File: config.mk
export PLATFORM = ihp-sg13g2
export DESIGN_NAME = alu_ctrl
export DESIGN_NICKNAME = d
export VERILOG_FILES = /design/src/rtl/alu_ctrl.sv
export SDC_FILE = /design/constraint.sdc
export NUM_CORES = 1
export LEC_CHECK = 0
export BUFFER_PORTS_ARGS = -buffer_cell sg13g2_buf_2
export CORE_MARGIN = 18
export CORE_UTILIZATION = 64
export DETAILED_ROUTE_END_ITERATION = 8
export PLACE_DENSITY = 0.88
export SYNTH_ARGS = -nofsm -noshare
export SYNTH_HDL_FRONTEND = slang
export SYNTH_SLANG_ARGS = --single-unit
export TNS_END_PERCENT = 50
File: constraint.sdc
create_clock -name clk -period 16.36 [get_ports clk]
set_input_delay 2.454 -clock clk [delete_from_list [all_inputs] [get_ports clk]]
set_output_delay 2.454 -clock clk [all_outputs]
set_load 0.05 [all_outputs]
File: src/rtl/alu_ctrl.sv
// ---------------------------------------------------------------------------
// alu_ctrl -- instruction sequencer in front of an external combinational ALU.
//
// Accepts one 32-bit instruction at a time, reads its operands from an
// internal 8x32 register file (r0 is hard zero), drives the external ALU,
// captures the result and presents it on a valid/ready result port. The
// destination register is written when the result is handed off.
// Sequence: IDLE -> DECODE -> EXEC -> RESP -> IDLE. Illegal ops skip EXEC.
//
// Ports
//   clk, rst          : clock, asynchronous active-high reset
//   in_valid/in_ready : instruction handshake (ready only in IDLE)
//   instr             : instruction word
//   alu_a, alu_b      : operands to the external ALU (registered)
//   alu_oper          : ALU operation code (registered)
//   alu_sum, alu_z    : combinational result / zero flag from the ALU
//   out_valid/out_ready : result handshake
//   out_rd, out_data, out_z, illegal : result fields, stable while in RESP
// ---------------------------------------------------------------------------
module alu_ctrl #(
  parameter int WIDTH = 32
) (
  input  logic             clk,
  input  logic             rst,
  input  logic             in_valid,
  output logic             in_ready,
  input  logic [31:0]      instr,
  output logic [WIDTH-1:0] alu_a,
  output logic [WIDTH-1:0] alu_b,
  output logic [3:0]       alu_oper,
  input  logic [WIDTH-1:0] alu_sum,
  input  logic             alu_z,
  output logic             out_valid,
  input  logic             out_ready,
  output logic [2:0]       out_rd,
  output logic [WIDTH-1:0] out_data,
  output logic             out_z,
  output logic             illegal
);

  localparam logic [1:0] S_IDLE   = 2'd0;
  localparam logic [1:0] S_DECODE = 2'd1;
  localparam logic [1:0] S_EXEC   = 2'd2;
  localparam logic [1:0] S_RESP   = 2'd3;

  logic [1:0]       state_q, state_d;
  // Instruction word minus bits [17:16], which carry no field.
  logic [29:0]      instr_q, instr_d;
  logic [WIDTH-1:0] alu_a_q, alu_a_d;
  logic [WIDTH-1:0] alu_b_q, alu_b_d;
  logic [3:0]       alu_oper_q, alu_oper_d;
  logic [WIDTH-1:0] out_data_q, out_data_d;
  logic             out_z_q, out_z_d;
  logic             illegal_q, illegal_d;
  logic [WIDTH-1:0] regs_q [8];

  // Field decode of the held instruction.
  logic [3:0]  op;
  logic [2:0]  rd, rs1, rs2;
  logic        imm_sel;
  logic [15:0] imm;

  assign op      = instr_q[29:26];
  assign rd      = instr_q[25:23];
  assign rs1     = instr_q[22:20];
  assign rs2     = instr_q[19:17];
  assign imm_sel = instr_q[16];
  assign imm     = instr_q[15:0];

  logic [WIDTH-1:0] rs1_val, imm_ext, src2;

  assign rs1_val = regs_q[rs1];
  assign imm_ext = {{(WIDTH-16){1'b0}}, imm};
  assign src2    = imm_sel ? imm_ext : regs_q[rs2];

  // Operand routing: logic ops take (rs1, src2); shifts swap so the ALU
  // shifts alu_b by alu_a[4:0]; LUI passes the immediate on alu_b.
  logic             legal;
  logic [3:0]       dec_oper;
  logic [WIDTH-1:0] dec_a, dec_b;

  always_comb begin
    legal    = 1'b1;
    dec_oper = 4'b0000;
    dec_a    = rs1_val;
    dec_b    = src2;
    case (op)
      4'd0: dec_oper = 4'b0000;
      4'd1: dec_oper = 4'b0100;
      4'd2: dec_oper = 4'b0001;
      4'd3: dec_oper = 4'b0101;
      4'd4: dec_oper = 4'b0010;
      4'd5: begin
        dec_oper = 4'b0110;
        dec_a    = '0;
        dec_b    = imm_ext;
      end
      4'd6: begin
        dec_oper = 4'b0011;
        dec_a    = src2;
        dec_b    = rs1_val;
      end
      4'd7: begin
        dec_oper = 4'b0111;
        dec_a    = src2;
        dec_b    = rs1_val;
      end
      4'd8: begin
        dec_oper = 4'b1111;
        dec_a    = src2;
        dec_b    = rs1_val;
      end
      default: legal = 1'b0;
    endcase
  end

  always_comb begin
    state_d    = state_q;
    instr_d    = instr_q;
    alu_a_d    = alu_a_q;
    alu_b_d    = alu_b_q;
    alu_oper_d = alu_oper_q;
    out_data_d = out_data_q;
    out_z_d    = out_z_q;
    illegal_d  = illegal_q;
    case (state_q)
      S_IDLE: begin
        if (in_valid) begin
          instr_d = {instr[31:18], instr[15:0]};
          state_d = S_DECODE;
        end
      end
      S_DECODE: begin
        if (legal) begin
          alu_a_d    = dec_a;
          alu_b_d    = dec_b;
          alu_oper_d = dec_oper;
          state_d    = S_EXEC;
        end else begin
          illegal_d  = 1'b1;
          out_data_d = '0;
          out_z_d    = 1'b0;
          state_d    = S_RESP;
        end
      end
      S_EXEC: begin
        out_data_d = alu_sum;
        out_z_d    = alu_z;
        illegal_d  = 1'b0;
        state_d    = S_RESP;
      end
      S_RESP: begin
        if (out_ready) begin
          state_d = S_IDLE;
        end
      end
      default: state_d = S_IDLE;
    endcase
  end

  always_ff @(posedge clk or posedge rst) begin
    if (rst) begin
      state_q    <= S_IDLE;
      instr_q    <= '0;
      alu_a_q    <= '0;
      alu_b_q    <= '0;
      alu_oper_q <= 4'b0000;
      out_data_q <= '0;
      out_z_q    <= 1'b0;
      illegal_q  <= 1'b0;
    end else begin
      state_q    <= state_d;
      instr_q    <= instr_d;
      alu_a_q    <= alu_a_d;
      alu_b_q    <= alu_b_d;
      alu_oper_q <= alu_oper_d;
      out_data_q <= out_data_d;
      out_z_q    <= out_z_d;
      illegal_q  <= illegal_d;
    end
  end

  // Write-back happens on the result handshake, so the next instruction's
  // DECODE already sees the new value. r0 is never written.
  logic wr_en;
  assign wr_en = (state_q == S_RESP) && out_ready && !illegal_q && (rd != 3'd0);

  always_ff @(posedge clk or posedge rst) begin
    if (rst) begin
      for (int i = 0; i < 8; i++) begin
        regs_q[i] <= '0;
      end
    end else if (wr_en) begin
      regs_q[rd] <= out_data_q;
    end
  end

  assign in_ready  = (state_q == S_IDLE);
  assign out_valid = (state_q == S_RESP);
  assign alu_a     = alu_a_q;
  assign alu_b     = alu_b_q;
  assign alu_oper  = alu_oper_q;
  assign out_rd    = rd;
  assign out_data  = out_data_q;
  assign out_z     = out_z_q;
  assign illegal   = illegal_q;

endmodule

File: ihp-sg13g2_excerpts/config.mk
# Excerpt of ihp-sg13g2/config.mk
# The design's config.mk overrides what is set with ?=.
export DONT_USE_CELLS += \
sg13g2_lgcp_1 \
sg13g2_sighold \
sg13g2_slgcp_1 \
sg13g2_dfrbp_2
export IO_PLACER_V ?= Metal2
export IO_PLACER_H ?= Metal3
export CORE_MARGIN ?= 17.5
export PLACE_DENSITY ?= 0.65
export MIN_ROUTING_LAYER    ?= Metal2
export MAX_ROUTING_LAYER    ?= Metal5
File: ihp-sg13g2_excerpts/tech.lef
# Excerpt of ihp-sg13g2/lef/sg13g2_tech.lef
LAYER Metal2
  TYPE ROUTING ;
  DIRECTION VERTICAL ;
  PITCH 0.48 ;
  WIDTH 0.20 ;
END Metal2
LAYER Metal3
  TYPE ROUTING ;
  DIRECTION HORIZONTAL ;
  PITCH 0.42 ;
  WIDTH 0.20 ;
END Metal3
LAYER Metal4
  TYPE ROUTING ;
  DIRECTION VERTICAL ;
  PITCH 0.48 ;
  WIDTH 0.20 ;
END Metal4
LAYER Metal5
  TYPE ROUTING ;
  DIRECTION HORIZONTAL ;
  PITCH 0.42 ;
  WIDTH 0.20 ;
END Metal5
# Excerpt of ihp-sg13g2/lef/sg13g2_stdcell.lef
SITE CoreSite
  CLASS CORE ;
  SIZE 0.48 BY 3.78 ;
END CoreSite
File: ihp-sg13g2_excerpts/setRC.tcl
# Excerpt of ihp-sg13g2/setRC.tcl
# kohm/um and pF/um, for estimates until the routed wires are extracted.
set_layer_rc -layer Metal2 -resistance 2.53519E-03 -capacitance 1.69121E-04
set_layer_rc -layer Metal3 -resistance 1.54329E-03 -capacitance 1.82832E-04
set_layer_rc -layer Metal4 -resistance 6.31424E-04 -capacitance 1.66454E-04
set_layer_rc -layer Metal5 -resistance 6.84051E-04 -capacitance 8.57431E-05
set_wire_rc -signal -resistance 2.07259E-03 -capacitance 1.73072E-04
set_wire_rc -clock -resistance 2.48603E-03 -capacitance 1.44812E-04
File: ihp-sg13g2_excerpts/cells.lib
/* Parts of the Liberty data used for synthesis and timing (excerpt, values as in the source). It
   holds, for a selection of cell families, the type with the most total area after synthesis of the
   first run. It also covers part of the worst setup path after synthesis of the first run. Delay
   tables are given for some arcs of that path, cut to the rows and columns near its slews and
   loads. Where several tables fit an arc's edges, the slowest sets its delay; tables that set no
   delay on this path are left out. Everything else is left out. */
/* ihp-sg13g2/lib/sg13g2_stdcell_typ_1p20V_25C.lib */
library (sg13g2_stdcell_typ_1p20V_25C) {
  delay_model : table_lookup;
  capacitive_load_unit (1,pf);
  leakage_power_unit : "1pW";
  time_unit : "1ns";
  voltage_unit : "1V";
  nom_temperature : 25;
  nom_voltage : 1.2;
  operating_conditions (sg13g2_stdcell_typ_1p20V_25C) {
    process : 1;
    temperature : 25;
    voltage : 1.2;
  }
  lu_table_template (TIMING_DELAY_7x7ds1) {
    variable_1 : input_net_transition;
    variable_2 : total_output_net_capacitance;
  }
  cell (sg13g2_a22oi_1) {
    area : 10.8486;
    cell_leakage_power : 138.865;
    pin (Y) {
      direction : "output";
      function : "!((A1*A2)+(B1*B2))";
    }
    pin (A1) {
      direction : "input";
      capacitance : 0.00310361;
      rise_capacitance : 0.00308057;
      fall_capacitance : 0.00312665;
    }
    pin (A2) {
      direction : "input";
      capacitance : 0.00309569;
      rise_capacitance : 0.00314706;
      fall_capacitance : 0.00304433;
    }
    pin (B1) {
      direction : "input";
      capacitance : 0.00303787;
      rise_capacitance : 0.00317505;
      fall_capacitance : 0.0029007;
    }
    pin (B2) {
      direction : "input";
      capacitance : 0.00301539;
      rise_capacitance : 0.00307879;
      fall_capacitance : 0.002952;
    }
  }
  cell (sg13g2_and2_2) {
    area : 10.8864;
    pin (X) {
      direction : "output";
      function : "(A*B)";
      timing () {
        related_pin : "B";
        timing_sense : positive_unate;
        timing_type : combinational;
        cell_rise (TIMING_DELAY_7x7ds1) {
          index_1 ("0.0186, 0.0966");
          index_2 ("0.001, 0.0468, 0.078");
          values ( \
            "0.0863817, 0.164218, 0.208246", \
            "0.119986, 0.198528, 0.24261" \
          );
        }
      }
    }
    pin (A) {
      direction : "input";
      capacitance : 0.00253864;
      rise_capacitance : 0.00254264;
      fall_capacitance : 0.00253463;
    }
    pin (B) {
      direction : "input";
      capacitance : 0.00255322;
      rise_capacitance : 0.00261141;
      fall_capacitance : 0.00249503;
    }
  }
  cell (sg13g2_and3_2) {
    area : 12.7008;
    pin (X) {
      direction : "output";
      function : "(A*B*C)";
      timing () {
        related_pin : "A";
        timing_sense : positive_unate;
        timing_type : combinational;
        cell_rise (TIMING_DELAY_7x7ds1) {
          index_1 ("0.0186, 0.0966");
          index_2 ("0.001, 0.0468");
          values ( \
            "0.112059, 0.200639", \
            "0.146686, 0.235933" \
          );
        }
      }
    }
    pin (A) {
      direction : "input";
      capacitance : 0.00255446;
      rise_capacitance : 0.00255073;
      fall_capacitance : 0.00255819;
    }
    pin (B) {
      direction : "input";
      capacitance : 0.00252396;
      rise_capacitance : 0.00257083;
      fall_capacitance : 0.00247709;
    }
    pin (C) {
      direction : "input";
      capacitance : 0.00252784;
      rise_capacitance : 0.00258596;
      fall_capacitance : 0.00246972;
    }
  }
  cell (sg13g2_buf_16) {
    area : 45.36;
    pin (X) {
      direction : "output";
      function : "A";
      timing () {
        related_pin : "A";
        timing_sense : positive_unate;
        timing_type : combinational;
        cell_fall (TIMING_DELAY_7x7ds1) {
          index_1 ("0.0186, 0.0966");
          index_2 ("0.001, 0.3744");
          values ( \
            "0.0631229, 0.12956", \
            "0.100157, 0.167888" \
          );
        }
      }
    }
    pin (A) {
      direction : "input";
      capacitance : 0.0170499;
      rise_capacitance : 0.0173358;
      fall_capacitance : 0.016764;
    }
  }
  cell (sg13g2_buf_4) {
    area : 14.5152;
    pin (X) {
      direction : "output";
      function : "A";
      timing () {
        related_pin : "A";
        timing_sense : positive_unate;
        timing_type : combinational;
        cell_fall (TIMING_DELAY_7x7ds1) {
          index_1 ("0.0186, 0.0966");
          index_2 ("0.001, 0.0936");
          values ( \
            "0.0624446, 0.126646", \
            "0.0998451, 0.165055" \
          );
        }
      }
    }
    pin (A) {
      direction : "input";
      capacitance : 0.00370215;
      rise_capacitance : 0.0038592;
      fall_capacitance : 0.00354511;
    }
  }
  cell (sg13g2_buf_8) {
    area : 23.5872;
    cell_leakage_power : 692.69;
    pin (X) {
      direction : "output";
      function : "A";
      timing () {
        related_pin : "A";
        timing_sense : positive_unate;
        timing_type : combinational;
        cell_rise (TIMING_DELAY_7x7ds1) {
          index_1 ("0.0186, 0.0966, 0.174");
          index_2 ("0.001, 0.1872");
          values ( \
            "0.0558704, 0.128711", \
            "0.0936785, 0.167695", \
            "0.118276, 0.194256" \
          );
        }
      }
    }
    pin (A) {
      direction : "input";
      capacitance : 0.00856578;
      rise_capacitance : 0.00870885;
      fall_capacitance : 0.00842272;
    }
  }
  cell (sg13g2_dfrbpq_1) {
    area : 48.9888;
    cell_leakage_power : 510.516;
    pin (Q) {
      direction : "output";
      function : "IQ";
    }
    pin (CLK) {
      direction : "input";
      capacitance : 0.00276968;
      rise_capacitance : 0.00296935;
      fall_capacitance : 0.00253673;
    }
    pin (D) {
      direction : "input";
      capacitance : 0.00141962;
      rise_capacitance : 0.00140953;
      fall_capacitance : 0.00142972;
    }
    pin (RESET_B) {
      direction : "input";
      capacitance : 0.00508666;
      rise_capacitance : 0.00509659;
      fall_capacitance : 0.00507838;
    }
    ff (IQ,IQN) {
      clear : "RESET_B'";
      clocked_on : "CLK";
      next_state : "D";
    }
  }
  cell (sg13g2_mux2_1) {
    area : 18.144;
    cell_leakage_power : 246.339;
    pin (X) {
      direction : "output";
      function : "(!S*A0)+(S*A1)";
      timing () {
        related_pin : "S";
        timing_sense : negative_unate;
        timing_type : combinational;
        when : "(A0 * !A1)";
        cell_rise (TIMING_DELAY_7x7ds1) {
          index_1 ("0.0186, 0.0966");
          index_2 ("0.001, 0.0234");
          values ( \
            "0.115562, 0.184804", \
            "0.148863, 0.218209" \
          );
        }
      }
    }
    pin (A0) {
      direction : "input";
      capacitance : 0.00278055;
      rise_capacitance : 0.00282301;
      fall_capacitance : 0.00273808;
    }
    pin (A1) {
      direction : "input";
      capacitance : 0.00288461;
      rise_capacitance : 0.0029269;
      fall_capacitance : 0.00284232;
    }
    pin (S) {
      direction : "input";
      capacitance : 0.00505031;
      rise_capacitance : 0.00509659;
      fall_capacitance : 0.00500403;
    }
  }
  cell (sg13g2_nand3_1) {
    area : 9.072;
    pin (Y) {
      direction : "output";
      function : "!(A*B*C)";
      timing () {
        related_pin : "C";
        timing_sense : negative_unate;
        timing_type : combinational;
        cell_fall (TIMING_DELAY_7x7ds1) {
          index_1 ("0.0186, 0.0966, 0.174");
          index_2 ("0.001, 0.0234, 0.039");
          values ( \
            "0.0571511, 0.192513, 0.285443", \
            "0.0828929, 0.223763, 0.317191", \
            "0.099889, 0.250183, 0.344842" \
          );
        }
      }
    }
    pin (A) {
      direction : "input";
      capacitance : 0.00287977;
      rise_capacitance : 0.00291574;
      fall_capacitance : 0.0028438;
    }
    pin (B) {
      direction : "input";
      capacitance : 0.00300949;
      rise_capacitance : 0.00311491;
      fall_capacitance : 0.00290407;
    }
    pin (C) {
      direction : "input";
      capacitance : 0.00297917;
      rise_capacitance : 0.00310025;
      fall_capacitance : 0.00285809;
    }
  }
}
### Use of the excerpt's cells after synthesis of the first run

Cells by type:

| library cell | number | area of all instances (µm²) |
|---|---|---|
| dfrbpq_1 | 358 | 17538.0 |
| mux2_1 | 384 | 6967.3 |
| a22oi_1 | 115 | 1247.6 |
| buf_8 | 46 | 1085.0 |
| buf_4 | 39 | 566.1 |
| nand3_1 | 35 | 317.5 |
| buf_16 | 4 | 181.4 |
| and2_2 | 2 | 21.8 |
| and3_2 | 1 | 12.7 |
| other types (18) | 585 | 5867.8 |
| total | 1569 | 33805.2 |

### Worst setup path after synthesis of the first run, arc by arc

No wires, ideal clock.

| launch | value |
|---|---|
| kind | input port to flip-flop |
| arrival at the input port | 2.4540 ns |

Arc by arc:

| library cell | arc | edge in and out | input slew (ns) | fanout | load (pF) | arc delay (ns) | output arrival (ns) |
|---|---|---|---|---|---|---|---|
| and3_2 | A->X | rise->rise | 0.0000 | 2 | 0.0053 | 0.1122 | 2.5662 |
| and2_2 | B->X | rise->rise | 0.0391 | 1 | 0.0087 | 0.1084 | 2.6745 |
| buf_8 | A->X | rise->rise | 0.0380 | 4 | 0.0120 | 0.0696 | 2.7442 |
| nand3_1 | C->Y | rise->fall | 0.0206 | 1 | 0.0036 | 0.0732 | 2.8174 |
| buf_4 | A->X | fall->fall | 0.0549 | 5 | 0.0603 | 0.1213 | 2.9386 |
| buf_16 | A->X | fall->fall | 0.0602 | 10 | 0.0500 | 0.0917 | 3.0303 |
| mux2_1 | S->X | fall->rise | 0.0266 | 1 | 0.0014 | 0.1202 | 3.1506 |

| at the end point | value |
|---|---|
| arrival time | 3.1506 ns |
| data required time | 16.2420 ns |
| setup slack | 13.0915 ns |

==> results of run 1 <==
-- report_power, final --
| group | switching (mW) | internal [mW] |
|---|---|---|
| Sequential | 0.183 | 1.69 |
| Combinational | 0.813 | 0.596 |
| Clock | 0.248 | 0.465 |
-- area by class of cell --
class | instances | area, um^2
clock buffers | 57 | 2390
clock inverters | 1 | 7.26
fillers | 2014 | 15100
inverters | 107 | 582
multi-input cells | 925 | 13100
flip-flops and latches | 358 | 17500
repair buffers | 412 | 3300
-- cells by family after synthesis --
kind of cell	synth area share
DFF	0.519
buffers and inverters	0.0931
and+or+nand+nor	0.0581
muxes	0.242
AOI/OAI and AO/OA	0.0879
-- Yosys cell counts, drive strengths merged --
master | number | share of area
nand2 | 87 | 0.019
and3 | 2 | 0.00075
nor2 | 72 | 0.016
o21ai | 36 | 0.0097
or2 | 2 | 0.00054
nand3 | 35 | 0.0094
dfrbpq | 358 | 0.52
a221oi | 65 | 0.028
nor2b | 13 | 0.0038
buf | 179 | 0.076
a21oi | 50 | 0.013
mux2 | 384 | 0.21
mux4 | 32 | 0.036
nor3 | 22 | 0.0065
inv | 107 | 0.017
a22oi | 115 | 0.037
and2 | 5 | 0.0014
nand2b | 5 | 0.0013
-- worst max-delay path, stage by stage --
cell and delay [ns]:
buf_2 0.06, inv_1 0.14, buf_1 0.27, buf_1 0.24
buf_1 0.19, buf_1 0.24, buf_1 0.27
-- sequential cells by signal, indices dropped and copies added, names as in the netlist --
name,flops
regs_q,224
alu_a,32
alu_b,32
out_data,32
instr_q,30
alu_oper,4
state_q,2
illegal,1
out_z,1
-- worst max path at each step --
stage / end / cells past startpoint / slack (ns) / start
2_1_floorplan: alu_a[0] / 1 / 7.67 / rst
3_3_place_gp: regs_q[10] / 7 / 12.36 / rst
3_5_place_dp: alu_b[2] / 7 / 12.28 / rst
4_1_cts: instr_q[2] / 7 / 12.62 / rst
5_1_grt: instr_q[2] / 7 / 12.51 / rst
6_report: alu_b[2] / 7 / 12.61 / rst
-- layer usage --
metal	routed length, um	GRT usage
Metal3	29200	0.190
Metal5	229	0
Metal2	35400	0.325
Metal4	4450	0.00341
-- stage by stage --
| stage | cell area [um^2] | util |
|---|---|---|
| after floorplan | 33800 | - |
| after global placement | 34500 | 0.664 |
| after detailed placement | 34500 | 0.664 |
| after CTS | 36900 | 0.710 |
| after global routing | 36900 | 0.710 |
| final | 36900 | 0.710 |
==> out/qor.yml, run 1 <==
drt:
  drc: 0
  first_pass_iters: 5
  antenna_left: 0
  viasPerCell: 7.46
  drt-total-wl_mm: 69.3
  initialDrtViolationCount: 1112
  drt-wirelength-per-cell_um: 37.2
  vias: 13900
grt:
  grt_pass1_wl_mm: 105
  grt_usage: 0.126
  grt_max_degree: 9
  grt_antenna_before_repair: 0
  grt.overflow.total: 0
  grt_pass1_vias: 13800
placement:
  gp_congestion: 0.532
  dp.cells: 1802
  dpl_worst_slack_ns: 12.28
  io_buffers: 173
  dp_hpwl_mm: 49.8
sta:
  fin_crit_ns: 3.75
  grt_setup_unrepaired: "no"
  max_slew_margin: 0.709
  finalSetupViolations: 0
  fin_worst_skew_ns: 0.0123
  tightest_slew_ns: 0.728
  fin_setup_tns_ns: 0
  whs_ns: 0.280
  max_freq_mhz: 267
  finalMaxSlewViolations: 0
  fanout_violations: 0
  fin_ws_ns: 12.61
  final-hold-violation-count: 0
  layout_worst_path_cycle_share: 0.229
clock_network:
  h-tree-depth: 3
  cts.repair.resized: 0
  clk-insertion-delay-late_ns: 0.32
  cts_buffers: 54
  cts_tree: "done"
  cts_setup_buffers: 0
  clk_pin_slew_ns: 0.03
  cts_buffer_depth: 3
  holdBufCountCts: 0
  cts_sinks: 358
  cts_root_buffer: "buf_8"
worst_hold_path:
  min_path_cells: 2
  holdCritPathClass: "register to register"
  hold_end: "alu_a[29]"
  min-delay-start: "alu_a[29]"
logic_synthesis:
  ys_types: 27
  netlist_instances: 1569
  syn_area_um2: 33800
  ys_warn_count: 1
  synth-seq-cells: 358
  yosysSeqAreaShare: 0.519
  syn_area_per_cell_um2: 21.5
  synth_nets: 1638
worst_setup_path:
  r2r_slack_ns: 13.70
  crit_type: "input port to asynchronous set/reset pin"
  critPathMaxFanout: 8
  r2r-end: "alu_b[13]"
  worstPathRequired_ns: 16.49
  cp.arrival_ns: 3.88
  reg2reg_from: "instr_q[27]"
  worstRegToRegCells: 13
  start_kind: "input port"
  end_kind: "asynchronous set/reset pin"
pwr:
  p_total_mw: 4.00
  ir_worst_vdd_mv: 1.82
  pwr_density_cell_nw_per_um2: 108
  leakage_nw: 1250
die:
  num_io_pins: 176
  start_util: 0.650
  rows: 60
  design.die.area_um2: 70700
  fp.dieH_um: 266
  core_um2: 52000
  tap_cells: 0
  die_w_um: 266
cells_and_area:
  antenna_cells: 0
  layout_commonest_cell: "mux2_1"
  fin_cells: 1860
  drive_above_1_share: 0.130
  nNetsFinal: 1927
  final_cell_mix: "mux2_1 (384), dfrbpq_1 (358), buf_1 (239)"
  areaGrowthSynthToFinish_pct: 9.28
outcome:
  outcome: "finished, final reports clean"
run:
  drv_cap: 0
Power figures use the tool's default switching activity.
==> run 2: changes to the inputs <==
--- a/config.mk
+++ b/config.mk
@@ -7,9 +7,9 @@
 export LEC_CHECK = 0
 export BUFFER_PORTS_ARGS = -buffer_cell sg13g2_buf_2
 export CORE_MARGIN = 18
-export CORE_UTILIZATION = 64
+export CORE_UTILIZATION = 53
 export DETAILED_ROUTE_END_ITERATION = 8
-export PLACE_DENSITY = 0.88
+export PLACE_DENSITY = 0.78
 export SYNTH_ARGS = -nofsm -noshare
 export SYNTH_HDL_FRONTEND = slang
 export SYNTH_SLANG_ARGS = --single-unit
==> constraint.sdc (replaced) <==
create_clock -name clk -period 3.4 [get_ports clk]
set_input_delay 0.51 -clock clk [delete_from_list [all_inputs] [get_ports clk]]
set_output_delay 0.51 -clock clk [all_outputs]
set_load 0.05 [all_outputs]
==> run 2 against run 1 <==
Net effect: count of clock-buffer cells in the layout did not move; final cell count increased by 0.32%; cell area is 0.15% higher; first-iteration DRC count fell by 23%; via count is 4.4% lower; critical path depth grew 2; global-route usage fell by 2.0 points; worst hold slack worse by 0.0040 ns; clock skew about the same; critical path type is now register to register; critical endpoint is now alu_b[6].
==> out/qor.yml, run 2 (synthesis gave the netlist of run 1 again) <==
drt:
  metal4WireLength_mm: 2.76  # was 4.45 mm
  drt-total-wl_mm: 68.5  # was 69.3 mm
  vias: 13300  # was 13900
  viasPerCell: 7.10  # was 7.46
  first_pass_iters: 5  # unchanged
  route.metal3.wl_mm: 30.9  # was 29.2 mm
  initialDrtViolationCount: 858  # was 1112
  wl_metal2_mm: 34.8  # was 35.4 mm
  drc: 0  # unchanged
  drt-wirelength-per-cell_um: 36.7  # was 37.2 um
  antenna_left: 0  # unchanged
die:
  start_util: 0.538  # was 0.650
  core_um2: 62900  # was 52000 um^2
  die_w_um: 289  # was 266 um
  rows: 66  # was 60
  design.die.area_um2: 83300  # was 70700 um^2
  tap_cells: 0  # unchanged
  fp.dieH_um: 289  # was 266 um
  num_io_pins: 176  # unchanged
pwr:
  combinationalPowerShare: 0.349  # was 0.352
  pwr_density_cell_nw_per_um2: 517  # was 108 nW/um^2
  swShare: 0.307  # was 0.311
  p_clk_frac: 0.181  # was 0.178
  seqPwrFrac: 0.470  # was 0.469
  leakage_nw: 1890  # was 1250 nW
  ir_worst_vdd_mv: 6.66  # was 1.82 mV
  power.internal_mw: 13.3  # was 2.75 mW
  power_switching_mw: 5.87  # was 1.24 mW
cells_and_area:
  antenna_cells: 0  # unchanged
  fillCellCount: 3069  # was 2014
  areaGrowthSynthToFinish_pct: 9.44  # was 9.28%
  final_cell_mix: "mux2_1 (384), dfrbpq_1 (358), buf_1 (242)"  # was mux2_1 (384), dfrbpq_1 (358), buf_1 (239)
  nNetsFinal: 1933  # was 1927
  top_register: "regs_q"  # unchanged
  layout_commonest_cell: "mux2_1"  # unchanged
  post-route-util: 0.589  # was 0.710
  drive_above_1_share: 0.131  # was 0.130
  post-route-cell-area_um2: 37000  # was 36900 um^2
  largest_reg_flops: 224  # unchanged
worst_setup_path:
  crit_path_end: "alu_b[6]"  # was alu_b[2]
  r2r_slack_ns: 1.27  # was 13.70 ns
  end_kind: "register"  # was asynchronous set/reset pin
  worstPathRequired_ns: 3.60  # was 16.49 ns
  start_kind: "register"  # was input port
  crit_type: "register to register"  # was input port to asynchronous set/reset pin
  path_common_cell: "buf_1"  # unchanged
  critPathMaxFanout: 8  # unchanged
  reg2reg_from: "instr_q[20]"  # was instr_q[27]
  cp_slowest_stage_delay_ns: 0.29  # was 0.27 ns
  crit_chain: "buf_1 > buf_1 > buf_1 > buf_1 > mux2_1 > a221oi_1 > nor3_1 > a221oi_1 > a22oi_1"  # was buf_2 > inv_1 > buf_1 > buf_1 > buf_1 > buf_1 > buf_1
  crit_slowest_cell: "buf_1"  # unchanged
  r2r-end: "alu_b[6]"  # was alu_b[13]
  crit_path_start: "instr_q[20]"  # was rst
  cp.arrival_ns: 2.32  # was 3.88 ns
  worstRegToRegCells: 9  # was 13
sta:
  layout_worst_path_cycle_share: 0.626
  finalMaxSlewViolations: 0  # unchanged
  fin_setup_tns_ns: 0  # unchanged
  grt_setup_unrepaired: "no"  # unchanged
  max_freq_mhz: 470
  max_slew_margin: 0.716  # was 0.709
  whs_ns: 0.276  # was 0.280 ns
  fin_crit_ns: 2.13
  final-hold-violation-count: 0  # unchanged
  fin_worst_skew_ns: 0.0122  # was 0.0123 ns
  tightest_slew_ns: 0.712  # was 0.728 ns
  fanout_violations: 0  # unchanged
  finalSetupViolations: 0  # unchanged
clock_network:
  cts_tree: "done"  # unchanged
  cts_sinks: 358  # unchanged
  cts_root_buffer: "buf_8"  # unchanged
  h-tree-depth: 3  # unchanged
  clk-insertion-delay-late_ns: 0.32  # about the same
  cts_buffer_depth: 3  # unchanged
  cts_buffers: 54  # unchanged
  holdBufCountCts: 0  # unchanged
  cts.repair.resized: 0  # unchanged
  cts_setup_buffers: 0  # unchanged
  clk_pin_slew_ns: 0.03  # about the same
grt:
  grt_antenna_before_repair: 0  # unchanged
  grt_max_degree: 9  # unchanged
  grt_pass1_vias: 13800  # about the same
  grt_pass1_wl_mm: 104  # was 105 mm
  grt.overflow.total: 0  # unchanged
  grt_usage: 0.106  # was 0.126
placement:
  io_buffers: 173  # unchanged
  gp_congestion: 0.518  # was 0.532
  placed_area_um2: 34600  # was 34500 um^2
  dp_hpwl_mm: 51.1  # was 49.8 mm
worst_hold_path:
  min-delay-start: "alu_b[17]"  # was alu_a[29]
  holdCritPathClass: "register to register"  # unchanged
run:
  drv_cap: 0  # unchanged
outcome:
  outcome: "finished, final reports clean"  # unchanged
## run 2: per-layer routing
metal / part of all wire / GRT usage / vias to the layer above
Metal4: 0.040 / 0.00231 / 0
Metal2: 0.51 / 0.261 / 6309
Metal3: 0.45 / 0.170 / 422
Metal5: 0 / 0 / -
Metal1: - / - / 6525
## run 2: power by group through the flow
| stage | sequential (mW) | combinational [mW] | clock, mW |
|---|---|---|---|
| floorplan | 9.51 | 4.71 | 0 |
| global placement | 8.94 | 6.48 | 0 |
| finish | 9.00 | 6.68 | 3.46 |
| global route | 9.15 | 7.20 | 3.62 |
| detailed placement | 9.02 | 6.61 | 0 |
| CTS | 8.99 | 6.65 | 3.48 |
## run 2: cell type report
| type | count | area (um^2) | share of cell area |
|---|---|---|---|
| multi-input cells | 925 | 13100 | 0.355 |
| inverters | 107 | 588 | 0.0159 |
| clock inverters | 1 | 7.26 | 0.000196 |
| flip-flops and latches | 358 | 17500 | 0.474 |
| clock buffers | 57 | 2390 | 0.0646 |
| repair buffers | 418 | 3350 | 0.0906 |
## run 2: worst max-delay path: cells and delay by family, from the launching register on
family                 cells  cell delay (ns)
AND/OR/NAND/NOR            1             0.10
flip-flops                 1             0.26
AO/OA/AOI/OAI              3             0.39
multiplexers               1             0.21
buffers and inverters      4             1.06
## run 2: worst min path at each step
stage	to	cells past startpoint
2_1_floorplan	regs_q[61]	1
5_1_grt	alu_a[19]	2
3_3_place_gp	alu_a[19]	2
4_1_cts	alu_b[19]	2
6_report	alu_b[17]	2
3_5_place_dp	alu_a[24]	2
## run 2: through the flow
step,cells,worst slack (ns),power [mW]
after floorplan,1569,1.13,14.2
after global placement,1808,1.24,15.4
after detailed placement,1808,1.23,15.6
after CTS,1866,1.31,19.1
after global routing,1866,1.16,20.0
final,1866,1.27,19.1
==> run 3: changes to the inputs <==
--- a/config.mk
+++ b/config.mk
@@ -7,9 +7,9 @@
 export LEC_CHECK = 0
 export BUFFER_PORTS_ARGS = -buffer_cell sg13g2_buf_2
 export CORE_MARGIN = 18
-export CORE_UTILIZATION = 53
+export CORE_UTILIZATION = 59
 export DETAILED_ROUTE_END_ITERATION = 8
-export PLACE_DENSITY = 0.78
+export PLACE_DENSITY = 0.82
 export SYNTH_ARGS = -nofsm -noshare
 export SYNTH_HDL_FRONTEND = slang
 export SYNTH_SLANG_ARGS = --single-unit
==> constraint.sdc (replaced) <==
create_clock -name clk -period 2.01 [get_ports clk]
set_input_delay 0.3015 -clock clk [delete_from_list [all_inputs] [get_ports clk]]
set_output_delay 0.3015 -clock clk [all_outputs]
set_load 0.05 [all_outputs]
==> run 3 against run 2 <==
Net effect: count of clock-buffer cells in the layout stayed put; wire length is 1.3% higher; worst hold slack worse by 0.11 ns; die area is 8.9% lower; register-to-register slack worse by 0.97 ns; core utilization is 7.0 points higher; sequential power is 70% higher; final cell count is 2.1% higher; combinational power is 72% higher; total power is 71% higher; fmax is 25% higher; critical path type unchanged; critical endpoint is now alu_a[20]; largest power group unchanged.
==> out/qor.yml, run 3 (synthesis gave the netlist of run 1 again) <==
outcome:
  outcome: "finished, final reports clean"  # unchanged
sta:
  layout_worst_path_cycle_share: 0.848  # was 0.626
  max_slew_margin: 0.762  # was 0.716
  grt_setup_unrepaired: "no"  # unchanged
  fin_worst_skew_ns: 0.00619  # was 0.0122 ns
  finalSetupViolations: 0  # unchanged
  tightest_slew_ns: 0.598  # was 0.712 ns
  fanout_violations: 0  # unchanged
  max_freq_mhz: 586  # was 470 MHz
  fin_setup_tns_ns: 0  # unchanged
  final-hold-violation-count: 0  # unchanged
  finalMaxSlewViolations: 0  # unchanged
  fin_crit_ns: 1.71  # was 2.13 ns
  whs_ns: 0.169  # was 0.276 ns
clock_network:
  cts_sinks: 358  # unchanged
  cts_buffers: 54  # unchanged
  cts_buffer_depth: 3  # unchanged
  holdBufCountCts: 0  # unchanged
  clk_pin_slew_ns: 0.03  # about the same
  cts_root_buffer: "buf_8"  # unchanged
  clk-insertion-delay-late_ns: 0.32  # about the same
  cts.repair.resized: 0  # unchanged
  h-tree-depth: 3  # unchanged
  cts_setup_buffers: 0  # unchanged
  cts_tree: "done"  # unchanged
placement:
  dp.cells: 1847  # was 1808
  io_buffers: 173  # unchanged
  dp_hpwl_mm: 52.3  # was 51.1 mm
  gp_congestion: 0.528  # was 0.518
grt:
  grt_max_degree: 9  # unchanged
  grt.overflow.total: 0  # unchanged
  metal2_usage: 0.287  # was 0.261
  grtUsagemetal4: 0.00599  # was 0.00231
  grt_antenna_before_repair: 0  # unchanged
  busiest_layer: "Metal2"  # unchanged
  grt_usage: 0.117  # was 0.106
  grt_pass1_wl_mm: 105  # was 104 mm
  grt_pass1_vias: 14000  # was 13800
  grtUsagemetal3: 0.186  # was 0.170
worst_setup_path:
  path_buf_inv: 4  # unchanged
  r2r_slack_ns: 0.30  # was 1.27 ns
  worstPathRequired_ns: 2.21  # was 3.60 ns
  crit_family: "buffers and inverters"  # unchanged
  crit_chain: "nor3_2 > o21ai_1 > buf_1 > buf_1 > buf_1 > buf_1 > nand2_1 > nand2_1"  # was buf_1 > buf_1 > buf_1 > buf_1 > mux2_1 > a221oi_1 > nor3_1 > a221oi_1 > a22oi_1
  start_kind: "register"  # unchanged
  cp_slowest_stage_delay_ns: 0.29  # about the same
  reg2reg_from: "instr_q[27]"  # was instr_q[20]
  crit_type: "register to register"  # unchanged
  worstRegToRegCells: 8  # was 9
  cp.arrival_ns: 1.90  # was 2.32 ns
  critPathMaxFanout: 8  # unchanged
  crit_slowest_cell: "o21ai_1"  # was buf_1
  path_common_cell: "buf_1"  # unchanged
  end_kind: "register"  # unchanged
  r2r-end: "alu_a[20]"  # was alu_b[6]
die:
  fp.dieH_um: 275  # was 289 um
  num_io_pins: 176  # unchanged
  tap_cells: 0  # unchanged
  rows: 63  # was 66
  die_w_um: 275  # was 289 um
  design.die.area_um2: 75800  # was 83300 um^2
  start_util: 0.594  # was 0.538
  core_um2: 56900  # was 62900 um^2
drt:
  route.metal3.wl_mm: 30.7  # was 30.9 mm
  drc: 0  # unchanged
  antenna_left: 0  # unchanged
  first_pass_iters: 5  # unchanged
  initialDrtViolationCount: 813  # was 858
  wl_metal2_mm: 35.3  # was 34.8 mm
  metal4WireLength_mm: 3.31  # was 2.76 mm
  viasPerCell: 7.14  # was 7.10
  drt-total-wl_mm: 69.4  # was 68.5 mm
  drt-wirelength-per-cell_um: 36.4  # was 36.7 um
  vias: 13600  # was 13300
pwr:
  leakage_nw: 1510  # was 1890 nW
  ir_worst_vdd_mv: 12.1  # was 6.66 mV
  pwr_density_cell_nw_per_um2: 870  # was 517 nW/um^2
cells_and_area:
  fin_cells: 1905  # was 1866
  areaGrowthSynthToFinish_pct: 10.9  # was 9.44%
  post-route-util: 0.659  # was 0.589
  final_cell_mix: "mux2_1 (384), dfrbpq_1 (358), buf_1 (246)"  # was mux2_1 (384), dfrbpq_1 (358), buf_1 (242)
  drive_above_1_share: 0.147  # was 0.131
  largest_reg_flops: 224  # unchanged
  layout_commonest_cell: "mux2_1"  # unchanged
  antenna_cells: 0  # unchanged
  nNetsFinal: 1972  # was 1933
  top_register: "regs_q"  # unchanged
worst_hold_path:
  holdCritPathClass: "input port to register"  # was register to register
  min_path_cells: 3  # was 2
  min-delay-start: "alu_sum[1]"  # was alu_b[17]
  hold_end: "out_data[1]"  # was alu_b[17]
run:
  drv_cap: 0  # unchanged
## run 3: worst max-delay path by stage
stage / start / endpoint / slack (ns) / depth (start not counted)
floorplan: state_q[1] / regs_q[0] / 0.68 / 9
global placement: instr_q[27] / alu_b[25] / 0.34 / 8
detailed placement: instr_q[27] / alu_a[20] / 0.33 / 8
CTS: instr_q[27] / alu_a[20] / 0.34 / 8
global route: instr_q[27] / alu_a[20] / 0.18 / 8
finish: instr_q[27] / alu_a[20] / 0.30 / 8
## run 3: area by class of cell
type | instances | area (um^2)
clock buffers | 57 | 2390
multi-input cells | 925 | 13100
clock inverters | 1 | 7.26
flip-flops and latches | 358 | 17500
inverters | 107 | 595
fillers | 2476 | 19400
repair buffers | 457 | 3850
## run 3: through the flow
step / total power [mW] / setup WS (ns) / area (um^2)
5_1_grt: 33.9 / 0.181 / 37500
3_3_place_gp: 26.2 / 0.344 / 35100
6_report: 32.7 / 0.305 / 37500
3_5_place_dp: 26.7 / 0.333 / 35100
2_1_floorplan: 24.0 / 0.676 / 33800
4_1_cts: 32.5 / 0.337 / 37500
## run 3: power by group
group | internal (mW) | switching [mW]
registers | 13.8 | 1.49
logic | 5.01 | 6.53
clock network | 3.78 | 2.05
## run 3: per-layer routing
metal,vias up,share of wire
Metal2,6425,0.51
Metal3,562,0.44
Metal5,-,0.00059
Metal1,6609,-
Metal4,7,0.048
## run 3: tightest hold or removal path, cell delays in order
cell,delay (ns)
buf_2,0.06
a22oi_1,0.07
inv_1,0.03
